## config.mk

```make
export PLATFORM = asap7
export DESIGN_NAME = mem_access_stage
export DESIGN_NICKNAME = d
export VERILOG_FILES = /design/src/rtl/mem_access_stage.sv
export SDC_FILE = /design/constraint.sdc
export NUM_CORES = 1
export LEC_CHECK = 0
export BUFFER_PORTS_ARGS = -buffer_cell BUFx4_ASAP7_75t_R
export CAP_MARGIN = 25
export CORE_MARGIN = 2.5
export CORE_UTILIZATION = 54
export CORNER = BC
export DETAILED_ROUTE_END_ITERATION = 6
export PLACE_DENSITY = 0.9
export SLEW_MARGIN = 15
export SYNTH_ARGS = -nofsm -noshare
export SYNTH_HDL_FRONTEND = slang
export SYNTH_SLANG_ARGS = --single-unit
```

## constraint.sdc

```tcl
# times in ps, capacitances in fF
create_clock -name clk -period 600 [get_ports clk]
set_clock_uncertainty 20 [all_clocks]
set_input_delay 120 -clock clk [delete_from_list [all_inputs] [get_ports clk]]
set_output_delay 120 -clock clk [all_outputs]
set_load 5 [all_outputs]
```

## src/rtl/mem_access_stage.sv

```systemverilog
`timescale 1ns/1ps
// RV32I memory stage: load/store over a req/gnt/rvalid bus with byte-lane
// alignment, load extension, stall generation and a registered writeback word.
module mem_access_stage #(
  parameter int REG_WIDTH = 32,
  parameter int REG_COUNT = 32,
  parameter int REG_BITS  = $clog2(REG_COUNT),
  parameter int CTRL_W    = 14,
  parameter int TIMEOUT   = 16
) (
  input  logic                                  clk,
  input  logic                                  rst,
  input  logic [REG_BITS+CTRL_W+3*REG_WIDTH:0]  exc_mem_reg,
  input  logic                                  in_valid,
  output logic                                  stall,
  output logic                                  dmem_req,
  output logic                                  dmem_we,
  output logic [31:0]                           dmem_addr,
  output logic [3:0]                            dmem_be,
  output logic [31:0]                           dmem_wdata,
  input  logic                                  dmem_gnt,
  input  logic                                  dmem_rvalid,
  input  logic [31:0]                           dmem_rdata,
  output logic [REG_BITS+REG_WIDTH:0]           mem_wb_reg,
  output logic                                  wb_valid,
  output logic                                  misalign,
  output logic                                  bus_err
);

  localparam int EX_W = REG_BITS + 1 + CTRL_W + 3*REG_WIDTH;

  typedef enum logic {IDLE, WAIT} state_t;

  function automatic logic [31:0] load_extend(input logic [31:0] rdata,
                                              input logic [1:0]  off,
                                              input logic [2:0]  f3);
    logic [31:0] lane;
    lane = rdata >> {off, 3'b000};
    case (f3)
      3'b000:  return {{24{lane[7]}},  lane[7:0]};
      3'b001:  return {{16{lane[15]}}, lane[15:0]};
      3'b100:  return {24'h0, lane[7:0]};
      3'b101:  return {16'h0, lane[15:0]};
      default: return lane;
    endcase
  endfunction

  function automatic logic [3:0] store_be(input logic [1:0] size, input logic [1:0] off);
    case (size)
      2'b00:   return 4'b0001 << off;
      2'b01:   return 4'b0011 << off;
      default: return 4'b1111;
    endcase
  endfunction

  function automatic logic [31:0] store_wdata(input logic [1:0] size, input logic [31:0] rs2);
    case (size)
      2'b00:   return {4{rs2[7:0]}};
      2'b01:   return {2{rs2[15:0]}};
      default: return rs2;
    endcase
  endfunction

  logic [REG_BITS-1:0]  rd;
  logic                 write_en;
  logic [CTRL_W-1:0]    ctrl;
  logic [REG_WIDTH-1:0] alu_out, rs2_data, return_pc;
  logic                 mem_read, mem_write, memop, fault, bad_f3, bad_align;
  logic [2:0]           funct3;
  logic [1:0]           wb_sel, off;
  logic                 unused_ctrl;

  assign rd        = exc_mem_reg[EX_W-1 -: REG_BITS];
  assign write_en  = exc_mem_reg[3*REG_WIDTH+CTRL_W];
  assign ctrl      = exc_mem_reg[3*REG_WIDTH +: CTRL_W];
  assign alu_out   = exc_mem_reg[3*REG_WIDTH-1 -: REG_WIDTH];
  assign rs2_data  = exc_mem_reg[2*REG_WIDTH-1 -: REG_WIDTH];
  assign return_pc = exc_mem_reg[REG_WIDTH-1:0];

  assign mem_read    = ctrl[13];
  assign mem_write   = ctrl[12];
  assign funct3      = ctrl[11:9];
  assign wb_sel      = ctrl[8:7];
  assign unused_ctrl = ^ctrl[6:0];
  assign off         = alu_out[1:0];
  assign memop       = mem_read | mem_write;

  // Illegal widths and both-direction ops are folded into the alignment fault.
  assign bad_f3    = mem_read ? (funct3 == 3'b011 || funct3 == 3'b110 || funct3 == 3'b111)
                              : (funct3 > 3'b010);
  assign bad_align = (funct3[1:0] == 2'b01 && off[0]) || (funct3[1:0] == 2'b10 && off != 2'b00);
  assign fault     = memop & ((mem_read & mem_write) | bad_f3 | bad_align);

  state_t     state, state_nxt;
  logic [4:0] cnt, cnt_nxt;
  logic       done_p0, timeout_p0, we_eff_p0;
  logic [31:0] wb_data_p0;

  always_comb begin
    state_nxt  = state;
    cnt_nxt    = cnt;
    done_p0    = 1'b0;
    timeout_p0 = 1'b0;
    case (state)
      IDLE: begin
        if (in_valid) begin
          if (!memop || fault) begin
            done_p0 = 1'b1;
          end else if (dmem_gnt) begin
            if (mem_write) begin
              done_p0 = 1'b1;
            end else begin
              state_nxt = WAIT;
              cnt_nxt   = 5'd0;
            end
          end
        end
      end
      WAIT: begin
        if (dmem_rvalid) begin
          done_p0   = 1'b1;
          state_nxt = IDLE;
        end else if (cnt == 5'(TIMEOUT-1)) begin
          done_p0    = 1'b1;
          timeout_p0 = 1'b1;
          state_nxt  = IDLE;
        end else begin
          cnt_nxt = cnt + 5'd1;
        end
      end
      default: state_nxt = IDLE;
    endcase
  end

  assign stall      = in_valid & memop & ~fault & ~done_p0;
  assign dmem_req   = ~rst & (state == IDLE) & in_valid & memop & ~fault;
  assign dmem_we    = dmem_req & mem_write;
  assign dmem_addr  = {alu_out[31:2], 2'b00};
  assign dmem_be    = mem_write ? store_be(funct3[1:0], off) : 4'b1111;
  assign dmem_wdata = store_wdata(funct3[1:0], rs2_data);

  assign we_eff_p0  = write_en & ~fault & ~timeout_p0;
  assign wb_data_p0 = (wb_sel == 2'b01) ? load_extend(dmem_rdata, off, funct3) :
                      (wb_sel == 2'b10) ? return_pc : alu_out;

  // Stage boundary: memory -> writeback register
  always_ff @(posedge clk or posedge rst) begin
    if (rst) begin
      state      <= IDLE;
      cnt        <= 5'd0;
      mem_wb_reg <= '0;
      wb_valid   <= 1'b0;
      misalign   <= 1'b0;
      bus_err    <= 1'b0;
    end else begin
      state    <= state_nxt;
      cnt      <= cnt_nxt;
      wb_valid <= done_p0;
      misalign <= done_p0 & fault;
      bus_err  <= timeout_p0;
      if (done_p0) mem_wb_reg <= {rd, we_eff_p0, wb_data_p0};
    end
  end

endmodule

```

==> flow_metrics.py, run 1 <==
metrics = {
    "worst_setup_path": {
        "r2r_end": "mem_wb_reg[12]",
        "reg2regPathDepth": 6,
        "crit_type": "primary input to primary output",
        "crit_path_max_fanout": 26,
        "start_kind": "primary input",
        "r2r_start": "cnt[0]",
        "cp.arrival_ps": 342,
        "crit_path_end_kind": "primary output",
        "critPathRequiredTime_ps": 460,
        "rrSetupSlack_ps": 289,
    },
    "place": {
        "routabilityCongestion": 0.589,
        "hpwl_mm": 2.13,
        "place_ws_ps": 121,
        "io_buffers": 255,
    },
    "cts": {
        "cts_resized": 0,
        "clk_pin_slew_worst_paths_ps": 20,
        "cts_made_buffers": 5,
        "clock_latency_ps": 43,
        "holdBufCountCts": 0,
        "clock-root-buffer": "BUFx4",
        "cts_sinks": 47,
        "cts_tree": "built",
        "clk_path_buf_depth": 2,
        "htree_levels": 2,
        "cts_setup_buffers": 0,
    },
    "synthesis": {
        "ys.warnings.count": 1,
        "syn_area_per_cell_um2": 0.118,
        "yosys.area_share.simple": 0.204,
        "yosysSeqAreaShare": 0.243,
        "synthesis.area_um2": 73.4,
        "synth_adder_area_share": 0,
        "synth_comb_area_leader": "compound AO/OA/AOI/OAI gates",
        "synthXorXnorAreaFrac": 0,
        "synthDistinctLibCells": 36,
        "synth-compound-area-share": 0.418,
        "syn_inst": 621,
        "ys_ff_latch": 47,
    },
    "sta": {
        "final_max_slew_viol_count": 0,
        "clock.fmax_ghz": 2.07,
        "hold_viol": 0,
        "timing.setup.tns_ps": 0,
        "maxSlewHeadroom": 0.383,
        "rsz0062_at_grt": "false",
        "setup_slack_ps": 118,
        "post-route-period-util": 0.804,
        "tightest_slew_ps": 197,
        "final-setup-viol-count": 0,
        "finalWorstPathRequiredPeriod_ps": 482,
    },
    "die": {
        "core-area_um2": 132,
        "num_rows": 42,
        "die_w_um": 16.7,
        "die_area_um2": 277,
        "design.portCount": 265,
        "die_h_um": 16.7,
        "start_util": 0.557,
    },
    "min_path": {
        "hold_start": "cnt[4]",
        "holdCritPathClass": "flip-flop to flip-flop",
        "hold_path_depth": 1,
        "min_to": "cnt[4]",
    },
    "global_routing": {
        "grt_usage": 0.107,
        "grt_max_degree": 48,
        "grt_pass1_vias": 6588,
        "gr-total-overflow": 0,
        "grt_pass1_wl_mm": 3.76,
    },
    "layout": {
        "drive_gt1_frac": 0.551,
        "antenna_cells": 0,
        "layout.nets": 1002,
        "largest_register_ffs": 38,
        "synthToLayoutAreaGrowth_pct": 33.7,
    },
    "drt": {
        "ant_nets": 0,
        "finalWirelength_mm": 2.55,
        "dr_total_vias": 6758,
        "drt_iter0_markers": 149,
        "viasPerCell": 7.24,
        "drtPass1Iterations": 4,
        "drc": 0,
        "wl_per_cell_um": 2.73,
    },
    "power": {
        "peakVddDrop_uv": 1730,
        "power.density_nw_per_um2": 5280,
        "p_leak_nw": 55.7,
    },
    "flow_run": {
        "drv_cap": 0,
    },
    "outcome": {
        "outcome": "completed",
    },
}
==> where the power goes <==
group,internal (mW),total (mW),switching [mW]
registers,0.134,0.151,0.0177
logic,0.152,0.302,0.150
clock network,0.0241,0.0644,0.0403
==> worst max path at each step <==
| stage | slack (ps) | end | from | cells past startpoint |
|---|---|---|---|---|
| final | 118 | stall | exc_mem_reg[106] | 7 |
| after global routing | 111 | stall | exc_mem_reg[106] | 7 |
| after CTS | 121 | stall | exc_mem_reg[106] | 7 |
| after detailed placement | 121 | stall | exc_mem_reg[106] | 7 |
| after global placement | 124 | stall | exc_mem_reg[106] | 7 |
| after floorplan | 182 | stall | exc_mem_reg[105] | 7 |
==> synthesized netlist by cell type <==
library cell / n / area, um2
AO21x1: 123 / 10.8
NOR3x2: 1 / 0.292
NAND2x2: 1 / 0.146
AND3x1: 7 / 0.612
AO211x2: 8 / 1.87
OA22x2: 16 / 2.33
AND5x2: 1 / 0.292
INVx1: 65 / 2.84
AO221x1: 5 / 0.729
OA21x2: 32 / 3.27
AO22x1: 1 / 0.131
NAND2x1: 18 / 1.57
OAI21x1: 20 / 2.33
OR4x2: 1 / 0.117
AND2x2: 104 / 9.10
BUFx3: 7 / 0.612
AO32x1: 2 / 0.233
BUFx4f: 2 / 0.233
AND4x1: 2 / 0.204
BUFx6f: 7 / 1.02
TIELOx1: 1 / 0.0437
NOR2x1: 7 / 0.612
AOI21x1: 3 / 0.350
AOI211x1: 4 / 0.700
TIEHIx1: 1 / 0.0437
NOR3x1: 1 / 0.160
OR4x1: 1 / 0.102
AO31x2: 1 / 0.233
OA211x2: 8 / 0.933
OR2x2: 6 / 0.525
AOI221x1: 6 / 1.22
OA31x2: 21 / 4.59
BUFx2: 70 / 5.10
OR3x1: 14 / 1.22
DFFASRHQNx1: 47 / 17.8
OAI22x1: 7 / 1.02
==> area by class of cell <==
cell class | count | area (um2)
Tap cell | 84 | 2.45
Clock inverter | 2 | 0.146
Multi-Input combinational cell | 421 | 45.7
Tie cell | 49 | 2.14
Inverter | 65 | 2.84
Timing Repair Buffer | 260 | 26.5
Fill cell | 706 | 33.5
Clock buffer | 6 | 0.583
Sequential cell | 47 | 17.8
==> critical path, cell delays in order <==
cell     delay [ps]
BUFx4            28
INVx1            51
AO32x1           41
OR4x2            36
NAND2x2          11
AND4x1           23
BUFx4            22
==> cell families after synthesis <==
family | Yosys count
AND/OR/NAND/NOR | 164
AO/OA/AOI/OAI | 257
buffers and inverters | 151
other | 2
flip-flops | 47
==> placed cells by master (no fill, tap or decap), types with 14 or more instances in the layout <==
cell	instances
BUFx4	260
DFFASRHQNx1	47
TIEHIx1	47
AO21x1	123
NAND2x1	18
AND2x2	104
INVx1	65
OAI21x1	20
OR3x1	14
OA21x2	32
OA22x2	16
OA31x2	21
==> metal layers <==
metal  vias to the layer above  wire length [um]  track usage
M1                        2498                 -            -
M2                        3490               729        0.186
M3                         615              1090        0.195
M4                         155               495       0.0878
M5                           0               235       0.0606
M6                           0                 0            0
M7                           -                 0            0
==> per-stage QoR <==
step	util	power (mW)	hold WS, ps	instance area [um2]	cells
2_1_floorplan	-	0.359	22.6	75.4	668
3_3_place_gp	0.740	0.452	24.1	97.4	926
3_5_place_dp	0.740	0.457	24.7	97.4	926
4_1_cts	0.745	0.519	25.4	98.1	934
5_1_grt	0.745	0.533	26.5	98.1	934
6_report	0.745	0.518	25.8	98.1	934
Note: power is estimated with default switching activity, not from simulation.
==> inputs of run 2 (changes only) <==
--- a/config.mk
+++ b/config.mk
@@ -8,10 +8,10 @@
 export BUFFER_PORTS_ARGS = -buffer_cell BUFx4_ASAP7_75t_R
 export CAP_MARGIN = 25
 export CORE_MARGIN = 2.5
-export CORE_UTILIZATION = 54
+export CORE_UTILIZATION = 45
 export CORNER = BC
 export DETAILED_ROUTE_END_ITERATION = 6
-export PLACE_DENSITY = 0.9
+export PLACE_DENSITY = 0.8
 export SLEW_MARGIN = 15
 export SYNTH_ARGS = -nofsm -noshare
 export SYNTH_HDL_FRONTEND = slang
==> constraint.sdc (replaced) <==
# times in ps, capacitances in fF
create_clock -name clk -period 420 [get_ports clk]
set_clock_uncertainty 20 [all_clocks]
set_input_delay 84 -clock clk [delete_from_list [all_inputs] [get_ports clk]]
set_output_delay 84 -clock clk [all_outputs]
set_load 5 [all_outputs]
==> flow_metrics.py, run 2 (synthesis results as in run 1) <==
metrics = {
    "global_routing": {
        "grt_pass1_vias": 6495,
        "grt_pass1_wl_mm": 3.74,
        "grt_max_degree": 48,
        "gr-total-overflow": 0,
        "grt_usage": 0.0940,
    },
    "die": {
        "num_rows": 46,
        "core-area_um2": 158,
        "die_w_um": 17.8,
        "start_util": 0.466,
        "die_h_um": 17.8,
        "design.portCount": 265,
        "die_area_um2": 316,
    },
    "worst_setup_path": {
        "cp_common_cell": "BUFx4",
        "crit_start": "exc_mem_reg[106]",
        "crit_slowest_cell": "OR4x2",
        "start_kind": "primary input",
        "cp.arrival_ps": 258,
        "critPathTopFamily": "simple AND/OR/NAND/NOR gates",
        "crit_path_end_kind": "primary output",
        "rrSetupSlack_ps": 150,
        "worst-path-buf-inv": 2,
        "crit_type": "primary input to primary output",
        "critPathRequiredTime_ps": 316,
        "worstPathCellList": "BUFx4 -> OA31x2 -> OR2x2 -> OR4x2 -> NAND2x2 -> AND4x1 -> BUFx4",
        "crit_path_max_fanout": 26,
        "r2r_start": "cnt[0]",
        "max_stage_delay_ps": 35,
    },
    "power": {
        "power.density_nw_per_um2": 7490,
        "p_leak_nw": 55.9,
        "peakVddDrop_uv": 2270,
    },
    "layout": {
        "antenna_cells": 0,
        "final_cells": 946,
        "layout.nets": 1006,
        "synthToLayoutAreaGrowth_pct": 34.5,
        "final_common_cell": "BUFx4",
        "drive_gt1_frac": 0.553,
        "final_cell_mix": "BUFx4, AO21x1, AND2x2",
        "largest_register_ffs": 38,
    },
    "cts": {
        "cts_tree": "built",
        "clock_latency_ps": 44,
        "clock-root-buffer": "BUFx4",
        "htree_levels": 2,
        "cts_made_buffers": 5,
        "cts_resized": 0,
        "cts_sinks": 47,
        "holdBufCountCts": 0,
        "clk_path_buf_depth": 2,
        "clk_pin_slew_worst_paths_ps": 19,
        "cts_setup_buffers": 0,
    },
    "sta": {
        "clock.fmax_ghz": 2.76,
        "post-route-period-util": 0.863,
        "finalWorstPathRequiredPeriod_ps": 362,
        "hold_ws_ps": 25.2,
        "rsz0062_at_grt": "false",
        "tightest_slew_ps": 124,
        "maxSlewHeadroom": 0.612,
        "hold_viol": 0,
        "final-setup-viol-count": 0,
        "timing.setup.tns_ps": 0,
        "final_max_slew_viol_count": 0,
    },
    "drt": {
        "wl_m3_mm": 1.04,
        "viasPerCell": 7.18,
        "drt_iter0_markers": 166,
        "drtPass1Iterations": 4,
        "finalWirelength_mm": 2.57,
        "wl_m4_um": 470,
        "dr_total_vias": 6793,
        "wl_per_cell_um": 2.71,
        "drc": 0,
        "ant_nets": 0,
        "wl_m2_um": 800,
    },
    "min_path": {
        "hold_start": "cnt[4]",
        "holdCritPathClass": "flip-flop to flip-flop",
    },
    "place": {
        "io_buffers": 255,
        "routabilityCongestion": 0.589,
        "hpwl_mm": 2.14,
        "place_inst": 938,
    },
    "outcome": {
        "outcome": "completed",
    },
    "flow_run": {
        "drv_cap": 0,
    },
}
## run 2: cell types whose count changed in the layout (fill, tap and decap cells not counted), sizes merged
| cell | previous run | this run |
|---|---|---|
| BUF | 266 | 270 |
## run 2: metal layers
layer | global-route usage | share of wire
M2 | 0.169 | 0.31
M3 | 0.162 | 0.40
M4 | 0.0791 | 0.18
M5 | 0.0592 | 0.10
M6 | 0 | 0
M7 | 0 | 0
## run 2: final timing paths
check,endpoint,cells past startpoint
setup / recovery,stall,7
min in group asynchronous,mem_wb_reg[26],3
setup reg to reg,mem_wb_reg[11],6
max in group asynchronous,mem_wb_reg[10],3
hold / removal,cnt[4],1
hold reg to reg,cnt[4],1
## run 2: area by class of cell
type / count / area [um2]
Fill cell: 868 / 58.9
Tie cell: 49 / 2.14
Clock inverter: 2 / 0.146
Timing Repair Buffer: 264 / 26.8
Multi-Input combinational cell: 421 / 45.7
Sequential cell: 47 / 17.8
Tap cell: 92 / 2.68
Inverter: 65 / 2.84
Clock buffer: 6 / 0.583
## run 2: where the power goes
part           internal [mW]  switching, mW
Clock                 0.0343         0.0573
Sequential             0.191         0.0253
Combinational          0.217          0.215
Total                  0.442          0.297
## run 2: stage by stage
step / setup WS [ps] / cell area, um2 / utilization / total power, mW
3_3_place_gp: 61.3 / 98.0 / 0.622 / 0.648
4_1_cts: 59.5 / 98.7 / 0.626 / 0.743
3_5_place_dp: 59.6 / 98.0 / 0.622 / 0.653
6_report: 57.7 / 98.7 / 0.626 / 0.740
2_1_floorplan: 73.9 / 75.4 / - / 0.513
5_1_grt: 52.9 / 98.7 / 0.626 / 0.763
==> inputs of run 3 (changes only) <==
==> config.mk (replaced) <==
export PLATFORM = asap7
export DESIGN_NAME = mem_access_stage
export DESIGN_NICKNAME = d
export VERILOG_FILES = /design/src/rtl/mem_access_stage.sv
export SDC_FILE = /design/constraint.sdc
export NUM_CORES = 1
export LEC_CHECK = 0
export CAP_MARGIN = 25
export CORE_MARGIN = 2.5
export CORE_UTILIZATION = 58
export CORNER = BC
export DETAILED_ROUTE_END_ITERATION = 6
export DONT_BUFFER_PORTS = 1
export GPL_TIMING_DRIVEN = 0
export PLACE_DENSITY = 0.79
export SLEW_MARGIN = 15
export SYNTH_ARGS = -nofsm -noshare
export SYNTH_HDL_FRONTEND = slang
export SYNTH_SLANG_ARGS = --single-unit
export TNS_END_PERCENT = 5
==> flow_metrics.py, run 3 (synthesis results as in run 1) <==
metrics = {
    "outcome": {
        "outcome": "completed",
    },
    "drt": {
        "ant_nets": 0,
        "viasPerCell": 8.10,
        "wl_per_cell_um": 3.27,
        "drtPass1Iterations": 4,
        "finalWirelength_mm": 2.47,
        "drt_iter0_markers": 144,
        "drc": 0,
        "dr_total_vias": 6125,
    },
    "worst_setup_path": {
        "crit_type": "primary input to primary output",
        "worstPathCellList": "BUFx2 -> NOR2x1 -> OR2x2 -> OR4x2 -> NAND2x2 -> BUFx6f -> AND4x1",
        "max_stage_delay_ps": 38,
        "critPathRequiredTime_ps": 316,
        "cp.arrival_ps": 257,
        "crit_slowest_cell": "AND4x1",
        "start_kind": "primary input",
        "crit_path_max_fanout": 10,
        "crit_path_end_kind": "primary output",
    },
    "layout": {
        "layout.nets": 828,
        "synthToLayoutAreaGrowth_pct": 7.25,
        "antenna_cells": 0,
        "largest_register_ffs": 38,
        "final_common_cell": "AO21x1",
        "fillCellCount": 673,
        "final_core_util": 0.652,
        "final_cell_mix": "AO21x1, AND2x2, BUFx2",
        "final_cells": 756,
        "drive_gt1_frac": 0.436,
        "design_area_um2": 78.7,
    },
    "cts": {
        "clock-root-buffer": "BUFx4",
        "cts_made_buffers": 5,
        "cts_sinks": 47,
        "htree_levels": 2,
        "cts_resized": 0,
        "clock_latency_ps": 45,
        "holdBufCountCts": 0,
        "clk_path_buf_depth": 2,
        "cts_tree": "built",
        "cts_setup_buffers": 0,
        "clk_pin_slew_worst_paths_ps": 23,
    },
    "power": {
        "p_leak_nw": 40.8,
        "p_total_mw": 0.649,
        "power.density_nw_per_um2": 8250,
        "peakVddDrop_uv": 3900,
    },
    "die": {
        "die_area_um2": 264,
        "design.portCount": 265,
        "start_util": 0.608,
        "core-area_um2": 121,
        "die_w_um": 16.2,
        "num_rows": 40,
        "die_h_um": 16.2,
    },
    "sta": {
        "hold_viol": 0,
        "timing.setup.tns_ps": 0,
        "rsz0062_at_grt": "false",
        "setup_slack_ps": 58.8,
        "clock.fmax_ghz": 2.77,
        "hold_ws_ps": 18.7,
        "tightest_slew_ps": 166,
        "final_max_slew_viol_count": 0,
        "maxSlewHeadroom": 0.482,
        "post-route-period-util": 0.860,
        "finalWorstPathRequiredPeriod_ps": 361,
        "final-setup-viol-count": 0,
    },
    "place": {
        "place_inst": 748,
        "io_buffers": 0,
        "routabilityCongestion": 0.596,
        "place_ws_ps": 61.3,
        "hpwl_mm": 2.10,
        "dpl_cell_area_um2": 77.8,
    },
    "global_routing": {
        "grt_max_degree": 50,
        "gr-total-overflow": 0,
        "grt_pass1_wl_mm": 3.50,
        "grt_usage": 0.107,
        "grt_pass1_vias": 5767,
    },
    "flow_run": {
        "drv_cap": 0,
    },
    "min_path": {
        "holdCritPathClass": "primary input to flip-flop",
    },
}
[run 3: cell count changes in the layout (fill, tap and decap cells not counted), sizes merged]
cell and change:
BUF -178
[run 3: final cells by class]
cell class	count	area [um2]	area share
plain buffers	86	6.97	0.0886
clock buffers	6	0.744	0.00945
clock inverters	2	0.175	0.00222
inverters	65	2.86	0.0363
multi-input cells	421	45.7	0.580
flip-flops and latches	47	17.8	0.226
well taps	80	2.33	0.0296
tie cells	49	2.14	0.0272
[run 3: path summary, 6_finish.rpt]
check                            startpoint              to  slack, ps  cells after the start
min in group asynchronous               rst  mem_wb_reg[27]         39                      1
setup / recovery           exc_mem_reg[108]           stall         59                      7
hold / removal             exc_mem_reg[113]  mem_wb_reg[35]         19                      1
setup reg to reg                     cnt[1]  mem_wb_reg[21]        170                      7
max in group asynchronous               rst   mem_wb_reg[2]        306                      1
hold reg to reg                      cnt[4]          cnt[4]         25                      1
[run 3: where the power goes]
part / switching, mW / leakage [nW] / internal (mW)
clock network: 0.0618 / 0.739 / 0.0481
registers: 0.0210 / 5.57 / 0.191
logic: 0.195 / 34.5 / 0.132
total: 0.278 / 40.8 / 0.371
[run 3: critical path: cells and delay by family]
family / cells / cell delay, ps
buffers and inverters: 2 / 38
and+or+nand+nor: 5 / 129
[run 3: layer usage]
layer	vias up	GRT usage	routed length (um)
M1	2150	-	-
M2	3172	0.182	661
M3	641	0.181	962
M4	156	0.110	582
M5	6	0.0665	264
M6	0	0	1
M7	-	0	0
